<file path="config.mk">
export PLATFORM = ihp-sg13g2
export DESIGN_NAME = zx_vidgen
export DESIGN_NICKNAME = d
export VERILOG_FILES = /design/src/rtl/vid_pkg.sv /design/src/rtl/vid_axis_cnt.sv /design/src/rtl/zx_vidgen.sv
export SDC_FILE = /design/constraint.sdc
export NUM_CORES = 1
export LEC_CHECK = 0
export ABC_AREA = 1
export BUFFER_PORTS_ARGS = -buffer_cell sg13g2_buf_2
export CORE_AREA = 20 20 102 105
export DETAILED_ROUTE_END_ITERATION = 10
export DIE_AREA = 0 0 122 125
export HOLD_SLACK_MARGIN = 0.08
export PLACE_DENSITY = 0.88
export SYNTH_ARGS = -nofsm -noshare
export SYNTH_HDL_FRONTEND = slang
export SYNTH_SLANG_ARGS = --single-unit
</file>
<file path="constraint.sdc">
create_clock -name clk -period 2.2 [get_ports clk]
set_clock_uncertainty 0.1 [all_clocks]
set_input_delay 0 -clock clk [delete_from_list [all_inputs] [get_ports clk]]
set_output_delay 0 -clock clk [all_outputs]
set_load 0.005 [all_outputs]
</file>
<file path="src/rtl/vid_pkg.sv">
// +----------------------------------------------------------------------+
// | vid_pkg: shared types and default timing for the ZX raster generator |
// | Revision: 1.0                                                        |
// +----------------------------------------------------------------------+
`default_nettype none

package vid_pkg;

    localparam int CNT_W = 10;

    localparam int DEF_H_TOTAL      = 448;
    localparam int DEF_H_ACTIVE     = 256;
    localparam int DEF_H_SYNC_START = 320;
    localparam int DEF_H_SYNC_LEN   = 32;
    localparam int DEF_V_TOTAL      = 320;
    localparam int DEF_V_ACTIVE     = 192;
    localparam int DEF_V_SYNC_START = 240;
    localparam int DEF_V_SYNC_LEN   = 16;

    typedef struct packed {
        logic [1:0] r;
        logic [1:0] g;
        logic [1:0] b;
    } rgb222_t;

    typedef enum logic [1:0] {
        SOLID   = 2'd0,
        BARS    = 2'd1,
        CHECKER = 2'd2,
        SCROLL  = 2'd3
    } vid_mode_e;

    // ZX GRB attribute bits to full-intensity 2:2:2 colour.
    function automatic rgb222_t zx_expand(input logic [2:0] grb);
        rgb222_t c;
        c.r = {2{grb[1]}};
        c.g = {2{grb[2]}};
        c.b = {2{grb[0]}};
        return c;
    endfunction

endpackage

`default_nettype wire

</file>
<file path="src/rtl/vid_axis_cnt.sv">
// +----------------------------------------------------------------------+
// | vid_axis_cnt: wrapping raster axis counter with active/sync decode   |
// | Revision: 1.0                                                        |
// +----------------------------------------------------------------------+
`default_nettype none

module vid_axis_cnt
    import vid_pkg::*;
#(
    parameter int TOTAL      = DEF_H_TOTAL,
    parameter int ACTIVE     = DEF_H_ACTIVE,
    parameter int SYNC_START = DEF_H_SYNC_START,
    parameter int SYNC_LEN   = DEF_H_SYNC_LEN
) (
    input  logic             clk,
    input  logic             rst_n,
    input  logic             adv,
    output logic [CNT_W-1:0] cnt,
    output logic             wrap,
    output logic             active,
    output logic             sync
);

    // Decodes are done one bit wider so parameters equal to 1024 still compare correctly.
    localparam logic [CNT_W-1:0] C_LAST       = CNT_W'(TOTAL - 1);
    localparam logic [CNT_W:0]   C_ACTIVE     = (CNT_W+1)'(ACTIVE);
    localparam logic [CNT_W:0]   C_SYNC_START = (CNT_W+1)'(SYNC_START);
    localparam logic [CNT_W+1:0] C_SYNC_END   = (CNT_W+2)'(SYNC_START + SYNC_LEN);

    logic [CNT_W-1:0] r_cnt;
    logic             w_at_last;

    assign w_at_last = (r_cnt == C_LAST);
    assign wrap      = adv && w_at_last;
    assign cnt       = r_cnt;
    assign active    = ({1'b0, r_cnt} < C_ACTIVE);
    assign sync      = ({1'b0, r_cnt} >= C_SYNC_START) && ({2'b00, r_cnt} < C_SYNC_END);

    always_ff @(posedge clk) begin
        if (!rst_n) begin
            r_cnt <= '0;
        end else if (adv) begin
            r_cnt <= w_at_last ? '0 : r_cnt + 1'b1;
        end
    end

endmodule

`default_nettype wire

</file>
<file path="src/rtl/zx_vidgen.sv">
// +----------------------------------------------------------------------+
// | zx_vidgen: ZX-style 2:2:2 raster and test-pattern generator          |
// | Option macro VIDGEN_BORDER_EN adds a frame-latched border colour.    |
// | Revision: 1.0                                                        |
// +----------------------------------------------------------------------+
`default_nettype none

module zx_vidgen
    import vid_pkg::*;
#(
    parameter int H_TOTAL      = DEF_H_TOTAL,
    parameter int H_ACTIVE     = DEF_H_ACTIVE,
    parameter int H_SYNC_START = DEF_H_SYNC_START,
    parameter int H_SYNC_LEN   = DEF_H_SYNC_LEN,
    parameter int V_TOTAL      = DEF_V_TOTAL,
    parameter int V_ACTIVE     = DEF_V_ACTIVE,
    parameter int V_SYNC_START = DEF_V_SYNC_START,
    parameter int V_SYNC_LEN   = DEF_V_SYNC_LEN
) (
    input  logic       clk,
    input  logic       rst_n,
    input  logic [1:0] mode,
    input  logic [5:0] color,
`ifdef VIDGEN_BORDER_EN
    input  logic [2:0] border,
`endif
    output logic       hsync,
    output logic       vsync,
    output logic [1:0] red,
    output logic [1:0] grn,
    output logic [1:0] blu,
    output logic       frame_start
);

    logic [CNT_W-1:0] w_h_cnt;
    logic [CNT_W-1:0] w_v_cnt;
    logic             w_h_wrap;
    logic             w_v_wrap;
    logic             w_h_act;
    logic             w_v_act;
    logic             w_h_sync;
    logic             w_v_sync;

    vid_axis_cnt #(
        .TOTAL      (H_TOTAL),
        .ACTIVE     (H_ACTIVE),
        .SYNC_START (H_SYNC_START),
        .SYNC_LEN   (H_SYNC_LEN)
    ) u_h_cnt (
        .clk    (clk),
        .rst_n  (rst_n),
        .adv    (1'b1),
        .cnt    (w_h_cnt),
        .wrap   (w_h_wrap),
        .active (w_h_act),
        .sync   (w_h_sync)
    );

    vid_axis_cnt #(
        .TOTAL      (V_TOTAL),
        .ACTIVE     (V_ACTIVE),
        .SYNC_START (V_SYNC_START),
        .SYNC_LEN   (V_SYNC_LEN)
    ) u_v_cnt (
        .clk    (clk),
        .rst_n  (rst_n),
        .adv    (w_h_wrap),
        .cnt    (w_v_cnt),
        .wrap   (w_v_wrap),
        .active (w_v_act),
        .sync   (w_v_sync)
    );

    vid_mode_e r_mode;
    rgb222_t   r_color;
    logic [7:0] r_fcnt;
    rgb222_t   r_pix;
    logic      r_hsync;
    logic      r_vsync;
    logic      r_frame_start;

    logic      w_first;
    logic      w_active;
    vid_mode_e w_mode;
    rgb222_t   w_color;
    logic [7:0] w_x;
    logic      w_y3;
    logic [5:0] w_scroll;
    rgb222_t   w_pix;

    assign w_first  = (w_h_cnt == '0) && (w_v_cnt == '0);
    assign w_active = w_h_act && w_v_act;

    // At (0,0) the pattern uses the live inputs so the capture applies to this very pixel.
    assign w_mode   = w_first ? vid_mode_e'(mode) : r_mode;
    assign w_color  = w_first ? rgb222_t'(color) : r_color;

    assign w_x      = w_h_cnt[7:0];
    assign w_y3     = w_v_cnt[3];
    assign w_scroll = 6'((w_x + r_fcnt) >> 2);

`ifdef VIDGEN_BORDER_EN
    logic [2:0] r_border;
    logic [2:0] w_border;

    assign w_border = w_first ? border : r_border;

    always_ff @(posedge clk) begin
        if (!rst_n) begin
            r_border <= '0;
        end else if (w_first) begin
            r_border <= border;
        end
    end
`endif

    always_comb begin
        w_pix = '0;
        if (w_active) begin
            case (w_mode)
                SOLID:   w_pix = w_color;
                BARS:    w_pix = zx_expand(w_x[7:5]);
                CHECKER: w_pix = (w_x[3] ^ w_y3) ? w_color : '0;
                SCROLL:  w_pix = rgb222_t'(w_scroll);
                default: w_pix = '0;
            endcase
        end
`ifdef VIDGEN_BORDER_EN
        else if (!w_h_sync && !w_v_sync) begin
            w_pix = zx_expand(w_border);
        end
`endif
    end

    always_ff @(posedge clk) begin
        if (!rst_n) begin
            r_mode  <= SOLID;
            r_color <= '0;
            r_fcnt  <= '0;
        end else begin
            if (w_first) begin
                r_mode  <= vid_mode_e'(mode);
                r_color <= rgb222_t'(color);
            end
            if (w_h_wrap && w_v_wrap) begin
                r_fcnt <= r_fcnt + 8'd1;
            end
        end
    end

    always_ff @(posedge clk) begin
        if (!rst_n) begin
            r_pix         <= '0;
            r_hsync       <= 1'b0;
            r_vsync       <= 1'b0;
            r_frame_start <= 1'b0;
        end else begin
            r_pix         <= w_pix;
            r_hsync       <= w_h_sync;
            r_vsync       <= w_v_sync;
            r_frame_start <= w_first;
        end
    end

    assign hsync       = r_hsync;
    assign vsync       = r_vsync;
    assign red         = r_pix.r;
    assign grn         = r_pix.g;
    assign blu         = r_pix.b;
    assign frame_start = r_frame_start;

endmodule

`default_nettype wire

</file>
## Word level (Yosys, flattened, before mapping)

Cells that the tools add are included.
Widths: inputs -> output; s select.

| operators by class | value |
|---|---|
| add/subtract/negate cells | 4 |
| order comparisons | 6 |
| equality and inequality tests | 5 |
| muxes and demuxes | 5 |
| bitwise gates (word level) | 2 |
| reduce and logical (&&, ||, !) cells | 11 |

Operators by type and width:

| kind | count |
|---|---|
| $lt 10x9->1 const B | 3 |
| $pmux 6 s4 | 1 |
| $add 10x1->10 const B | 2 |
| $eq 10x9->1 const B | 2 |
| $logic_not 10->1 | 2 |
| $mux 6 | 2 |
| $ge 10x8->1 const B | 1 |
| $ge 10x9->1 const B | 1 |
| $lt 10x8->1 const B | 1 |
| $mux 10 | 1 |
| $add 8x1->8 const B | 1 |
| $add 8x8->8 | 1 |
| $logic_and 1x1->1 | 6 |
| $eq 2x2->1 const B | 2 |
| $eq 2x1->1 const B | 1 |
| $logic_not 2->1 | 1 |
| $mux 2 | 1 |
| $reduce_and 2->1 | 1 |
| $reduce_or 2->1 | 1 |
| $not 1->1 | 1 |
| $xor 1x1->1 | 1 |

| word-level totals | value |
|---|---|
| flip-flop bits (word level) | 45 |
| input bits | 10 |

## Depth between registers and ports, before layout

Gate-level depths: netlist of the first run.

| logic depth | value |
|---|---|
| word-level depth | 5 |
| mapped depth | 17 |
| gate-level depth less buffers | 17 |

## Cells and area by module

A second synthesis of the first run with hierarchy kept.

| second synthesis, totals | value |
|---|---|
| cells, all modules | 290 |
| area total of the unflattened synthesis | 4267.5 µm² |

By module, submodules not included:

| module | times used | cells an instance | area each (µm²) | seq. area each (µm²) |
|---|---|---|---|---|
| zx_vidgen | 1 | 167 | 2449.4 | 1224.7 |
| vid_axis_cnt at u_h_cnt | 1 | 62 | 914.5 | 489.9 |
| vid_axis_cnt at u_v_cnt | 1 | 61 | 903.6 | 489.9 |

## Least setup slack after synthesis of the first run

No wires, ideal clock.

| timing | value |
|---|---|
| path kind | register -> register |
| start point | register u_h_cnt.r_cnt[1], in the netlist u_h_cnt.cnt[1] |
| end point | register r_fcnt[7] |
| library setup time | 0.119 ns |
| data arrival time | 1.263 ns |
| slack | 0.718 ns |
| stages on the path, launching flop included | 18 |
| buffers on the path | 0 |
| period minus slack after synthesis | 1.482 ns |
| cells stage by stage | dfrbpq_1 nand2_2 nor2_2 nand2_2 nor2_2 nand2_2 nor2b_2 nand2_2 nor2_2 inv_2 nor2_2 nand2_2 nor2b_2 nand2_2 nor2b_2 nand3_1 nand2_1 nor2_1 |

| between the ends | value |
|---|---|
| longest elaborated chain between the ends | 3 |

Ends and longest elaborated chain:

| element | line | text |
|---|---|---|
| start: declaration | vid_axis_cnt.sv:30 | `logic [CNT_W-1:0] r_cnt;` |
| start signal: assignment | vid_axis_cnt.sv:43 | `r_cnt <= w_at_last ? '0 : r_cnt + 1'b1;` |
| $eq 10x9->1 * | vid_axis_cnt.sv:33 | `assign w_at_last = (r_cnt == C_LAST);` |
| $logic_and 1x1->1 | vid_axis_cnt.sv:34 | `assign wrap = adv && w_at_last;` |
| $logic_and 1x1->1 * | zx_vidgen.sv:145 | `if (w_h_wrap && w_v_wrap) begin` |
| end signal: assignment | zx_vidgen.sv:146 | `r_fcnt <= r_fcnt + 8'd1;` |
| end: declaration | zx_vidgen.sv:76 | `logic [7:0] r_fcnt;` |

Every way passes the cells marked *; elsewhere a longest branch is shown, timed or not.
A chain may end at the register's enable or synchronous reset.

## Worst setup path in the final report of the first run

| timing | value |
|---|---|
| start point | register u_h_cnt.r_cnt[6], in the netlist u_h_cnt.cnt[6] |
| end point | register r_pix, in the netlist grn[0] |

| between the ends | value |
|---|---|
| longest elaborated chain between the ends | 5 |

Ends and longest elaborated chain:

| element | line | text |
|---|---|---|
| $logic_not 10->1 | zx_vidgen.sv:91 | `assign w_first = (w_h_cnt == '0) && (w_v_cnt == '0);` |
| $logic_and 1x1->1 | zx_vidgen.sv:91 |  |
| $mux 2 or $mux 6 (tied branches) | -- |  |
| $eq 2x2->1, or another cell as far along | zx_vidgen.sv:120 | `case (w_mode)` |
| $pmux 6 s4 | zx_vidgen.sv:120 |  |
| end signal: assignment | zx_vidgen.sv:158 | `r_pix <= w_pix;` |
| end: declaration | zx_vidgen.sv:77 | `rgb222_t r_pix;` |

Several ways; a longest one is shown, not always the timed one.

==> summary.log, run 1 <==
qor: floorplan.start_util 63.6%
qor: sta.timing.hold.ws 0.199 ns
qor: logic_synthesis.synth_area 4120 um2
qor: critical_path.regToRegStartpoint u_h_cnt.cnt[6]
qor: sta.fanout_violations 0
qor: route.routed_metal4_length 392 um
qor: route.wl_metal2 3840 um
qor: critical_path.sort_of_element_at_the_start_of_the_critical_path flip-flop
qor: route.firstDrtPassIters 4
qor: power_and_ir_drop.irDropWorstVdd 2.63 mV
qor: route.initial_drc_count 114
qor: worst_hold_path.worstHoldStart u_h_cnt.cnt[0]
qor: sta.worst_slew_pin_slew 0.266 ns
qor: sta.grt_setup_unrepaired false
qor: final_layout.syn_to_final_growth 19.2%
qor: critical_path.criticalPathCategory reg -> reg
qor: clock_network.cts_buffers 9
qor: critical_path.worst_setup_path_end_kind flip-flop
qor: power_and_ir_drop.power.density 326 nW/um2
qor: global_route.antenna_found_initial 0
qor: worst_hold_path.worstHoldPathCells 1
qor: global_route.grt_first_pass_wirelength 11200 um
qor: clock_network.hold_buffers 9
qor: final_layout.post_route_cells_drive_above_1_share 12.3%
qor: final_layout.area_of_combinational_cells_with_multiple_inputs 1700 um2
qor: logic_synthesis.synth_top_area_share 53.5%
qor: logic_synthesis.syn_inst 273
qor: global_route.first_global_vias 1842
qor: clock_network.worst_setup_hold_path_clk_slew 0.05 ns
qor: logic_synthesis.synthFlopType dfrbpq_1
qor: final_layout.final_core_utilization 75.8%
qor: sta.fmax 540 MHz
qor: floorplan.fp.dieArea 15300 um2
qor: clock_network.tritoncts_clock_tree done
qor: final_layout.antennaDiodeCount 0
qor: clock_network.cts.repair_timing.setup_buffer_count 0
qor: worst_hold_path.holdPathEnd u_h_cnt.cnt[0]
qor: clock_network.cts_root_buffer buf_4
qor: sta.fin_crit_sh 84.2%
qor: logic_synthesis.post-synth-top-count-cell nor2_1
qor: sta.timing.max_slew.rel_slack 89.4%
qor: logic_synthesis.top_post_synthesis_cells_by_count nor2_1 (50), dfrbpq_1 (45), inv_1 (32)
qor: clock_network.clock_tree.buffer_depth 2
qor: final_layout.layout.nets 367
qor: floorplan.num_rows 21
qor: critical_path.r2r_slack 0.35 ns
qor: route.drt_drc_violations_left 0
qor: global_route.overall_global_routing_usage 6.70%
qor: sta.hold_violations 0
qor: route.routed-wl-metal3 2710 um
qor: final_layout.n_fill_cell 302
qor: placement.finalWeightedCongestion 0.481
qor: clock_network.clkLatencyLatePin 0.22 ns
qor: logic_synthesis.synth-seq-cells 45
qor: route.route.antenna.remaining_nets 0
qor: sta.setup_violations 0
qor: clock_network.cts_sinks 45
qor: power_and_ir_drop.comb_power_share 7.6%
qor: logic_synthesis.synth_top_cells_by_area dfrbpq_1 (54%), nor2_1 (8.8%), nor3_1 (6.2%)
qor: route.post_drt_via_cell_ratio 5.44
qor: clock_network.cts-htree-levels 3
qor: worst_hold_path.min-delay-path-class reg -> reg
qor: floorplan.num_io_pins 19
qor: floorplan.tapcell_count 0
qor: power_and_ir_drop.power.sequential.fraction 71.7%
qor: outcome.status complete, no violations
qor: power_and_ir_drop.p_int 1.34 mW
qor: logic_synthesis.synthesis.area_per_instance 15.1 um2
qor: route.dr_total_vias 1947
qor: job.drv_cap 0
qor: power_and_ir_drop.power_switching_share 16.0%
qor: sta.fin_setup_tns 0 ns
qor: floorplan.core_area 6480 um2
qor: floorplan.die_width 122 um
qor: final_layout.area.sequential 2200 um2
qor: logic_synthesis.yosysUniqueCellTypes 25
qor: placement.place.detailed.hpwl 5080 um
qor: critical_path.cp-startpoint u_h_cnt.cnt[6]
qor: sta.slew_violations 0
qor: sta.post-route-min-period 1.85 ns
qor: critical_path.ff2ff_path_depth 11
qor: power_and_ir_drop.share_of_total_power_in_the_clock_network 20.7%
qor: power_and_ir_drop.leakagePower 119 nW
qor: logic_synthesis.synth_warnings 1
qor: placement.placement.io_buffers 18
qor: critical_path.worst_ep_arrival_time 1.85 ns
qor: route.drt-total-wl 6950 um
qor: logic_synthesis.post_synthesis_sequential_area_ratio 53.5%
qor: route.avgRoutedWirePerCell 19.4 um
qor: clock_network.post_cts_resize_count 0
qor: global_route.global_route.overflow_total 0
qor: power_and_ir_drop.netSwitchingPower 256 uW
qor: global_route.grt_max_degree 9
qor: floorplan.fp.dieH 125 um
qor: critical_path.r2r-end grn[0]
qor: logic_synthesis.synth_largest_area_cell dfrbpq_1
qor: critical_path.largest_fanout_of_any_net_on_the_critical_path 8
qor: critical_path.cp_data_required_time 2.19 ns
layout by cell type, fill, tap and decap left out:
master and n:
a21oi_1 12, a22oi_1 2, and2_1 3, buf_1 5
buf_2 18, buf_4 9, dfrbpq_1 45, dlygate4sd3_1 9
inv_1 35, inv_2 1, nand2_1 30, nand2_2 7
nand2b_1 10, nand3_1 5, nand3b_1 1, nand4_1 3
nor2_1 50, nor2_2 5, nor2b_1 4, nor2b_2 3
nor3_1 28, nor3_2 1, nor4_1 4, o21ai_1 12
or2_1 1, tiehi 45, xnor2_1 3, xor2_1 7
registers in the layout, indices dropped and copies added (netlist names):
name	cells
r_mode	2
r_color	6
r_fcnt	8
hsync	1
blu	2
u_h_cnt.cnt	10
vsync	1
u_v_cnt.cnt	10
grn	2
red	2
frame_start	1
cell type report:
cell class / instances / share of cell area [%]
Clock buffer: 9 / 2.66
Clock inverter: 3 / 0.333
Inverter: 33 / 3.70
Multi-Input combinational cell: 191 / 34.7
Sequential cell: 45 / 44.9
Tie cell: 45 / 6.65
Timing Repair Buffer: 32 / 7.06
per-layer routing:
layer / GRT usage [%] / share of wire (%) / up-vias
Metal3: 9.61 / 39 / 64
Metal4: 0.395 / 5.6 / 0
Metal5: 0 / 0 / -
Metal1: - / - / 1037
Metal2: 17.7 / 55 / 846
worst max-delay path by stage:
stage	endpoint	slack [ns]	cells after the start
2_1_floorplan	r_fcnt[7]	0.72	17
3_3_place_gp	r_fcnt[7]	0.50	17
3_5_place_dp	r_fcnt[7]	0.37	17
4_1_cts	r_fcnt[7]	0.35	17
5_1_grt	r_fcnt[7]	0.16	17
6_report	grn[0]	0.35	11
worst max-delay path, stage by stage, from the launching register on:
cell,delay [ns]
dfrbpq_1,0.25
inv_1,0.08
nand4_1,0.15
nor3_2,0.11
nand2_2,0.09
buf_1,0.17
o21ai_1,0.23
inv_1,0.07
a21oi_1,0.19
inv_1,0.09
o21ai_1,0.09
nor2b_1,0.10
power groups by stage:
stage	Clock [mW]	Combinational, mW	Sequential [mW]
finish	0.331	0.121	1.15
global route	0.370	0.134	1.15
CTS	0.339	0.114	1.15
detailed placement	0	0.103	1.16
global placement	0	0.101	1.16
floorplan	0	0.0709	1.16
per-stage QoR:
step	setup slack, ns	cells	total power [mW]	instance area (um2)
after global routing	0.161	358	1.65	4910
final	0.347	358	1.60	4910
after floorplan	0.718	317	1.23	4440
after global placement	0.502	337	1.26	4610
after CTS	0.351	358	1.60	4910
after detailed placement	0.366	337	1.27	4610
cell families after synthesis:
| logic type | Yosys count | share of synthesized area, % |
|---|---|---|
| other | 1 | 0.176 |
| xor gates and xnor gates | 10 | 3.53 |
| and+or+nand+nor | 155 | 32.0 |
| DFF | 45 | 53.5 |
| buffers and inverters | 36 | 4.94 |
| AOI/OAI and AO/OA | 26 | 5.82 |
Note: power is estimated with default switching activity, not from simulation.
==> run 2, diff against run 1 <==
--- a/config.mk
+++ b/config.mk
@@ -5,13 +5,13 @@
 export SDC_FILE = /design/constraint.sdc
 export NUM_CORES = 1
 export LEC_CHECK = 0
-export ABC_AREA = 1
+export ABC_AREA = 0
 export BUFFER_PORTS_ARGS = -buffer_cell sg13g2_buf_2
-export CORE_AREA = 20 20 102 105
+export CORE_AREA = 20 20 112 115
 export DETAILED_ROUTE_END_ITERATION = 10
-export DIE_AREA = 0 0 122 125
+export DIE_AREA = 0 0 132 135
 export HOLD_SLACK_MARGIN = 0.08
-export PLACE_DENSITY = 0.88
+export PLACE_DENSITY = 0.83
 export SYNTH_ARGS = -nofsm -noshare
 export SYNTH_HDL_FRONTEND = slang
 export SYNTH_SLANG_ARGS = --single-unit
==> constraint.sdc (replaced) <==
create_clock -name clk -period 1.88 [get_ports clk]
set_clock_uncertainty 0.1 [all_clocks]
set_input_delay 0 -clock clk [delete_from_list [all_inputs] [get_ports clk]]
set_output_delay 0 -clock clk [all_outputs]
set_load 0.005 [all_outputs]
==> summary.log, run 2 <==
qor: outcome.status complete, no violations
qor: route.avgRoutedWirePerCell 21.0 um
qor: placement.place.detailed.hpwl 6420 um
qor: clock_network.tritoncts_clock_tree done
qor: logic_synthesis.post-synth-top-count-cell dfrbpq_1
qor: critical_path.crit_path_max_incr_delay 0.29 ns
qor: logic_synthesis.synth_warnings 1
qor: power_and_ir_drop.leakagePower 192 nW
qor: logic_synthesis.top_post_synthesis_cells_by_count dfrbpq_1 (45), nor2_1 (37), nand2_1 (33)
qor: critical_path.sort_of_element_at_the_start_of_the_critical_path flip-flop
qor: clock_network.post_cts_resize_count 0
qor: power_and_ir_drop.p_int 1.58 mW
qor: sta.final_critical_path_setup_slack 0.163 ns
qor: final_layout.layout.nets 400
qor: sta.fmax 582 MHz
qor: route.route.antenna.remaining_nets 0
qor: sta.setup_violations 0
qor: logic_synthesis.yosysUniqueCellTypes 33
qor: clock_network.cts-htree-levels 3
qor: critical_path.cp_data_required_time 1.88 ns
qor: placement.dp_slack 0.196 ns
qor: global_route.overall_global_routing_usage 6.80%
qor: route.wl_metal2 4550 um
qor: power_and_ir_drop.power.density 339 nW/um2
qor: critical_path.largest_fanout_of_any_net_on_the_critical_path 8
qor: floorplan.fp.dieH 135 um
qor: floorplan.tapcell_count 0
qor: sta.post-route-min-period 1.72 ns
qor: route.post_drt_via_cell_ratio 5.83
qor: global_route.global_route.overflow_total 0
qor: global_route.first_global_vias 2218
qor: logic_synthesis.synthFlopType dfrbpq_1
qor: logic_synthesis.synth_top_area_share 44.9%
qor: route.firstDrtPassIters 4
qor: power_and_ir_drop.power_switching_share 16.7%
qor: sta.fin_setup_tns 0 ns
qor: route.routed-wl-metal3 3310 um
qor: floorplan.num_rows 24
qor: clock_network.clkLatencyLatePin 0.24 ns
qor: sta.slew_violations 0
qor: global_route.grt_max_degree 9
qor: critical_path.criticalPathCategory reg -> reg
qor: final_layout.syn_to_final_growth 14.0%
qor: power_and_ir_drop.netSwitchingPower 318 uW
qor: clock_network.cts_sinks 45
qor: route.initial_drc_count 167
qor: floorplan.num_io_pins 19
qor: logic_synthesis.synthesis.area_per_instance 16.2 um2
qor: critical_path.worst_ep_arrival_time 1.72 ns
qor: route.routed_metal4_length 359 um
qor: final_layout.post_route_cells_drive_above_1_share 9.21%
qor: power_and_ir_drop.share_of_total_power_in_the_clock_network 21.0%
qor: logic_synthesis.synth_top_cells_by_area dfrbpq_1 (45%), xnor2_1 (6.2%), nor2_1 (5.5%)
qor: logic_synthesis.syn_inst 303
qor: final_layout.antennaDiodeCount 0
qor: clock_network.cts_buffers 9
qor: critical_path.timing.critical_path.cells nor4_1 > nand3_1 > nor2_2 > buf_8 > buf_1 > a221oi_1 > a21o_1 > a21oi_1
qor: placement.placement.io_buffers 18
qor: logic_synthesis.post_synthesis_sequential_area_ratio 44.9%
qor: global_route.antenna_found_initial 0
qor: logic_synthesis.synth_area 4910 um2
qor: floorplan.die_width 132 um
qor: sta.timing.max_slew.rel_slack 86.9%
qor: clock_network.clock_tree.buffer_depth 2
qor: route.drt-total-wl 8230 um
qor: worst_hold_path.min-delay-path-class reg -> reg
qor: global_route.grt_first_pass_wirelength 13500 um
qor: job.drv_cap 0
qor: sta.grt_setup_unrepaired false
qor: route.dr_total_vias 2279
qor: route.drt_drc_violations_left 0
qor: sta.fanout_violations 0
qor: sta.timing.hold.ws 0.216 ns
qor: final_layout.most-common-layout-cells dfrbpq_1 (45), tiehi (45), nor2_1 (37)
qor: critical_path.worst_setup_path_end_kind flip-flop
qor: clock_network.cts.repair_timing.setup_buffer_count 0
qor: critical_path.critical-path-slowest-cell nand3_1
qor: power_and_ir_drop.irDropWorstVdd 3.04 mV
qor: sta.fin_crit_sh 91.3%
qor: clock_network.hold_buffers 9
qor: logic_synthesis.synth-seq-cells 45
qor: floorplan.start_util 59.1%
qor: floorplan.fp.dieArea 17800 um2
qor: power_and_ir_drop.power.sequential.fraction 70.7%
qor: floorplan.core_area 8320 um2
qor: sta.hold_violations 0
qor: logic_synthesis.synth_largest_area_cell dfrbpq_1
qor: sta.worst_slew_pin_slew 0.330 ns
qor: placement.finalWeightedCongestion 0.469
qor: clock_network.worst_setup_hold_path_clk_slew 0.05 ns
qor: power_and_ir_drop.comb_power_share 8.3%
qor: clock_network.cts_root_buffer buf_4
==> run 2: cell types whose count changed in the layout (fill, tap and decap cells not counted), moves of 6 or more <==
cell,before,now
and3_1,0,6
inv_1,35,11
a21oi_1,12,22
buf_1,5,19
nand3_1,5,11
nor3_1,28,3
xnor2_1,3,21
nand2b_1,10,4
xor2_1,7,15
nand4_1,3,10
nand2_2,7,0
nor2_1,50,37
==> run 2: cells by family (layout without fill, tap and decap cells) <==
logic type	Yosys count	count (layout)	synth area share, %
other cells	1	45	0.148
mux	4	4	1.48
flops	45	45	44.9
compound gates	52	52	10.4
xor+xnor	36	36	10.6
simple gates	142	142	26.4
buf+inv	23	67	6.02
==> run 2: final timing paths <==
kind / startpoint / endpoint / slack, ns / depth (start not counted)
max: u_v_cnt.cnt[8] / blu[0] / 0.16 / 8
min: r_color[4] / r_color[4] / 0.22 / 2
max reg2reg: u_v_cnt.cnt[8] / blu[0] / 0.16 / 8
min reg2reg: r_color[4] / r_color[4] / 0.22 / 2
==> run 2: cell type report <==
cell class / count / area, um2
Fill cell: 427 / 2720
Timing Repair Buffer: 47 / 472
Multi-Input combinational cell: 234 / 2410
Tie cell: 45 / 327
Clock buffer: 9 / 131
Inverter: 8 / 43.5
Clock inverter: 3 / 16.3
Sequential cell: 45 / 2200
==> run 2: metrics by stage <==
| stage | std cells | area (um2) | utilization (%) | total power, mW |
|---|---|---|---|---|
| floorplan | 347 | 5230 | - | 1.46 |
| global placement | 370 | 5310 | 63.8 | 1.50 |
| detailed placement | 370 | 5310 | 63.8 | 1.51 |
| CTS | 391 | 5600 | 67.3 | 1.91 |
| global route | 391 | 5600 | 67.3 | 1.97 |
| finish | 391 | 5600 | 67.3 | 1.90 |
==> run 2: power groups by stage <==
stage | combinational [mW] | sequential, mW | clock (mW)
6_report | 0.159 | 1.34 | 0.399
5_1_grt | 0.176 | 1.34 | 0.445
4_1_cts | 0.157 | 1.34 | 0.408
3_5_place_dp | 0.145 | 1.36 | 0
3_3_place_gp | 0.140 | 1.36 | 0
2_1_floorplan | 0.104 | 1.36 | 0
==> run 2: layer usage <==
metal	part of all wire [%]	global-route usage [%]	vias to the layer above
Metal5	0	0	-
Metal4	4.4	0	0
Metal3	40	9.41	83
Metal2	55	19.2	989
Metal1	-	-	1207
==> run 2: worst max-delay path, delay by kind of cell, from the launching register on <==
kind / cells / cell delay, ns
AND/OR/NAND/NOR: 3 / 0.72
flip-flops: 1 / 0.23
buffers and inverters: 2 / 0.26
AO/OA/AOI/OAI: 3 / 0.27
==> run 3, diff against run 2 <==
--- a/config.mk
+++ b/config.mk
@@ -7,9 +7,11 @@
 export LEC_CHECK = 0
 export ABC_AREA = 0
 export BUFFER_PORTS_ARGS = -buffer_cell sg13g2_buf_2
-export CORE_AREA = 20 20 112 115
+export CELL_PAD_IN_SITES_DETAIL_PLACEMENT = 0
+export CELL_PAD_IN_SITES_GLOBAL_PLACEMENT = 1
+export CORE_AREA = 20 20 122 125
 export DETAILED_ROUTE_END_ITERATION = 10
-export DIE_AREA = 0 0 132 135
+export DIE_AREA = 0 0 142 145
 export HOLD_SLACK_MARGIN = 0.08
 export PLACE_DENSITY = 0.83
 export SYNTH_ARGS = -nofsm -noshare
==> summary.log, run 3 (synthesis results as in run 2) <==
qor: outcome.status complete, no violations
qor: power_and_ir_drop.power.density 338 nW/um2
qor: job.drv_cap 0
qor: placement.dpl.cell_count 369
qor: clock_network.cts_buffers 9
qor: critical_path.r2r-end u_v_cnt.cnt[9]
qor: route.routed-wl-metal3 3340 um
qor: critical_path.regToRegStartpoint u_h_cnt.cnt[2]
qor: critical_path.cp.depth 7
qor: clock_network.tritoncts_clock_tree done
qor: final_layout.final_core_utilization 54.2%
qor: placement.dp_slack 0.132 ns
qor: power_and_ir_drop.leakagePower 313 nW
qor: route.post_drt_via_cell_ratio 5.66
qor: global_route.grt_first_pass_wirelength 13800 um
qor: route.drt-total-wl 8230 um
qor: power_and_ir_drop.irDropWorstVdd 3.40 mV
qor: power_and_ir_drop.p_int 1.59 mW
qor: sta.final_critical_path_setup_slack 0.284 ns
qor: sta.fin_setup_tns 0 ns
qor: sta.worst_slew_pin_slew 0.329 ns
qor: clock_network.clkLatencyLatePin 0.23 ns
qor: sta.post-route-min-period 1.60 ns
qor: sta.fmax 627 MHz
qor: critical_path.cp_data_required_time 1.89 ns
qor: final_layout.finish.cell_count_without_fillers 392
qor: sta.grt_setup_unrepaired false
qor: clock_network.worst_setup_hold_path_clk_slew 0.05 ns
qor: sta.fanout_violations 0
qor: global_route.grt_max_degree 9
qor: sta.slew_violations 0
qor: route.route.antenna.remaining_nets 0
qor: sta.timing.max_slew.rel_slack 86.9%
qor: clock_network.cts_sinks 45
qor: final_layout.most-common-layout-cells dfrbpq_1 (45), tiehi (45), nor2_1 (37)
qor: floorplan.start_util 47.3%
qor: power_and_ir_drop.netSwitchingPower 318 uW
qor: critical_path.ff2ff_path_depth 7
qor: floorplan.fp.dieArea 20600 um2
qor: critical_path.r2r_slack 0.28 ns
qor: floorplan.core_area 10400 um2
qor: sta.hold_violations 0
qor: global_route.antenna_found_initial 0
qor: final_layout.syn_to_final_growth 14.5%
qor: route.highest-signal-layer Metal5
qor: clock_network.clock_tree.buffer_depth 2
qor: placement.place.detailed.hpwl 6270 um
qor: floorplan.num_rows 27
qor: floorplan.tapcell_count 0
qor: critical_path.criticalPathCategory reg -> reg
qor: clock_network.cts-htree-levels 3
qor: power_and_ir_drop.power_switching_share 16.7%
qor: route.routed_metal4_length 134 um
qor: worst_hold_path.min-delay-path-class in -> reg
qor: placement.placement.io_buffers 18
qor: final_layout.post_route_cells_drive_above_1_share 9.69%
qor: sta.fin_crit_sh 84.9%
qor: global_route.overall_global_routing_usage 5.84%
qor: floorplan.fp.dieH 145 um
qor: global_route.first_global_vias 2296
qor: critical_path.worst_ep_arrival_time 1.61 ns
qor: route.firstDrtPassIters 4
qor: route.drt_drc_violations_left 0
qor: placement.finalWeightedCongestion 0.461
qor: floorplan.die_width 142 um
qor: critical_path.worst_setup_path_end_kind flip-flop
qor: critical_path.timing.critical_path.cells and4_2 > nand3_1 > buf_1 > nor3_2 > and4_1 > xnor2_1 > nor2_1
qor: power_and_ir_drop.power.sequential.fraction 70.5%
qor: final_layout.layout.nets 401
qor: floorplan.num_io_pins 19
qor: route.initial_drc_count 130
qor: power_and_ir_drop.comb_power_share 8.5%
qor: critical_path.dominant_delay_contributor_by_cell_family_on_the_critical_path simple AND/OR/NAND/NOR gates
qor: critical_path.crit_path_max_incr_delay 0.27 ns
qor: final_layout.antennaDiodeCount 0
qor: worst_hold_path.holdPathEnd r_color[0]
qor: critical_path.sort_of_element_at_the_start_of_the_critical_path flip-flop
qor: critical_path.critical-path-slowest-cell dfrbpq_1
qor: global_route.global_route.overflow_total 0
qor: worst_hold_path.worstHoldPathCells 4
qor: critical_path.crit_buf_inv 1
qor: power_and_ir_drop.share_of_total_power_in_the_clock_network 21.0%
qor: clock_network.cts_root_buffer buf_4
qor: critical_path.largest_fanout_of_any_net_on_the_critical_path 7
qor: worst_hold_path.worstHoldStart color[0]
qor: route.dr_total_vias 2218
qor: route.avgRoutedWirePerCell 21.0 um
qor: route.wl_metal2 4740 um
qor: sta.setup_violations 0
[run 3: changes by cell type in the layout (fill, tap and decap cells not counted)]
cell    delta
nor4_1     -1
nor4_2     +1
buf_4      +1
[run 3: worst register-to-register path: cells and delay by family (launching register included)]
kind	cells	stage delay [ns]
and+or+nand+nor	5	0.87
xor gates and xnor gates	1	0.10
buffers and inverters	1	0.14
DFF	1	0.27
[run 3: through the flow]
step           area [um2]  power (mW)  hold slack, ns
2_1_floorplan        5230        1.46         -0.0135
3_3_place_gp         5300        1.50          0.0811
3_5_place_dp         5300        1.50          0.0832
4_1_cts              5590        1.91           0.203
5_1_grt              5620        1.98           0.200
6_report             5620        1.90           0.218
[run 3: repair_timing]
item	4_1_cts	5_1_grt
resized for setup	0	1
endpoints found under the setup margin	0	6
setup buffers	0	2
hold buffers	9	0
hold endpoints to repair	23	0
[run 3: power groups by stage]
stage	sequential, mW	combinational [mW]	clock, mW
detailed placement	1.36	0.144	0
global route	1.34	0.180	0.456
CTS	1.34	0.156	0.415
global placement	1.36	0.142	0
finish	1.34	0.161	0.400
floorplan	1.36	0.104	0
[run 3: worst max-delay path by stage]
stage | startpoint | to
after floorplan | u_h_cnt.cnt[3] | r_fcnt[3]
after global placement | u_v_cnt.cnt[8] | red[1]
after detailed placement | u_v_cnt.cnt[8] | grn[0]
after CTS | u_v_cnt.cnt[8] | grn[0]
after global routing | u_h_cnt.cnt[0] | grn[1]
final | u_h_cnt.cnt[2] | u_v_cnt.cnt[9]
[run 3: layout make-up]
type / count / area, um2
clock buffer: 9 / 131
clock inverter: 3 / 16.3
inverter: 8 / 43.5
fill: 608 / 4760
timing repair buffer: 48 / 486
sequential: 45 / 2200
tie: 45 / 327
multi-input combinational: 234 / 2420
[run 3: metal layers]
layer	track usage [%]	up-vias
Metal5	0	-
Metal4	0	3
Metal3	8.58	36
Metal2	15.5	971
Metal1	-	1208
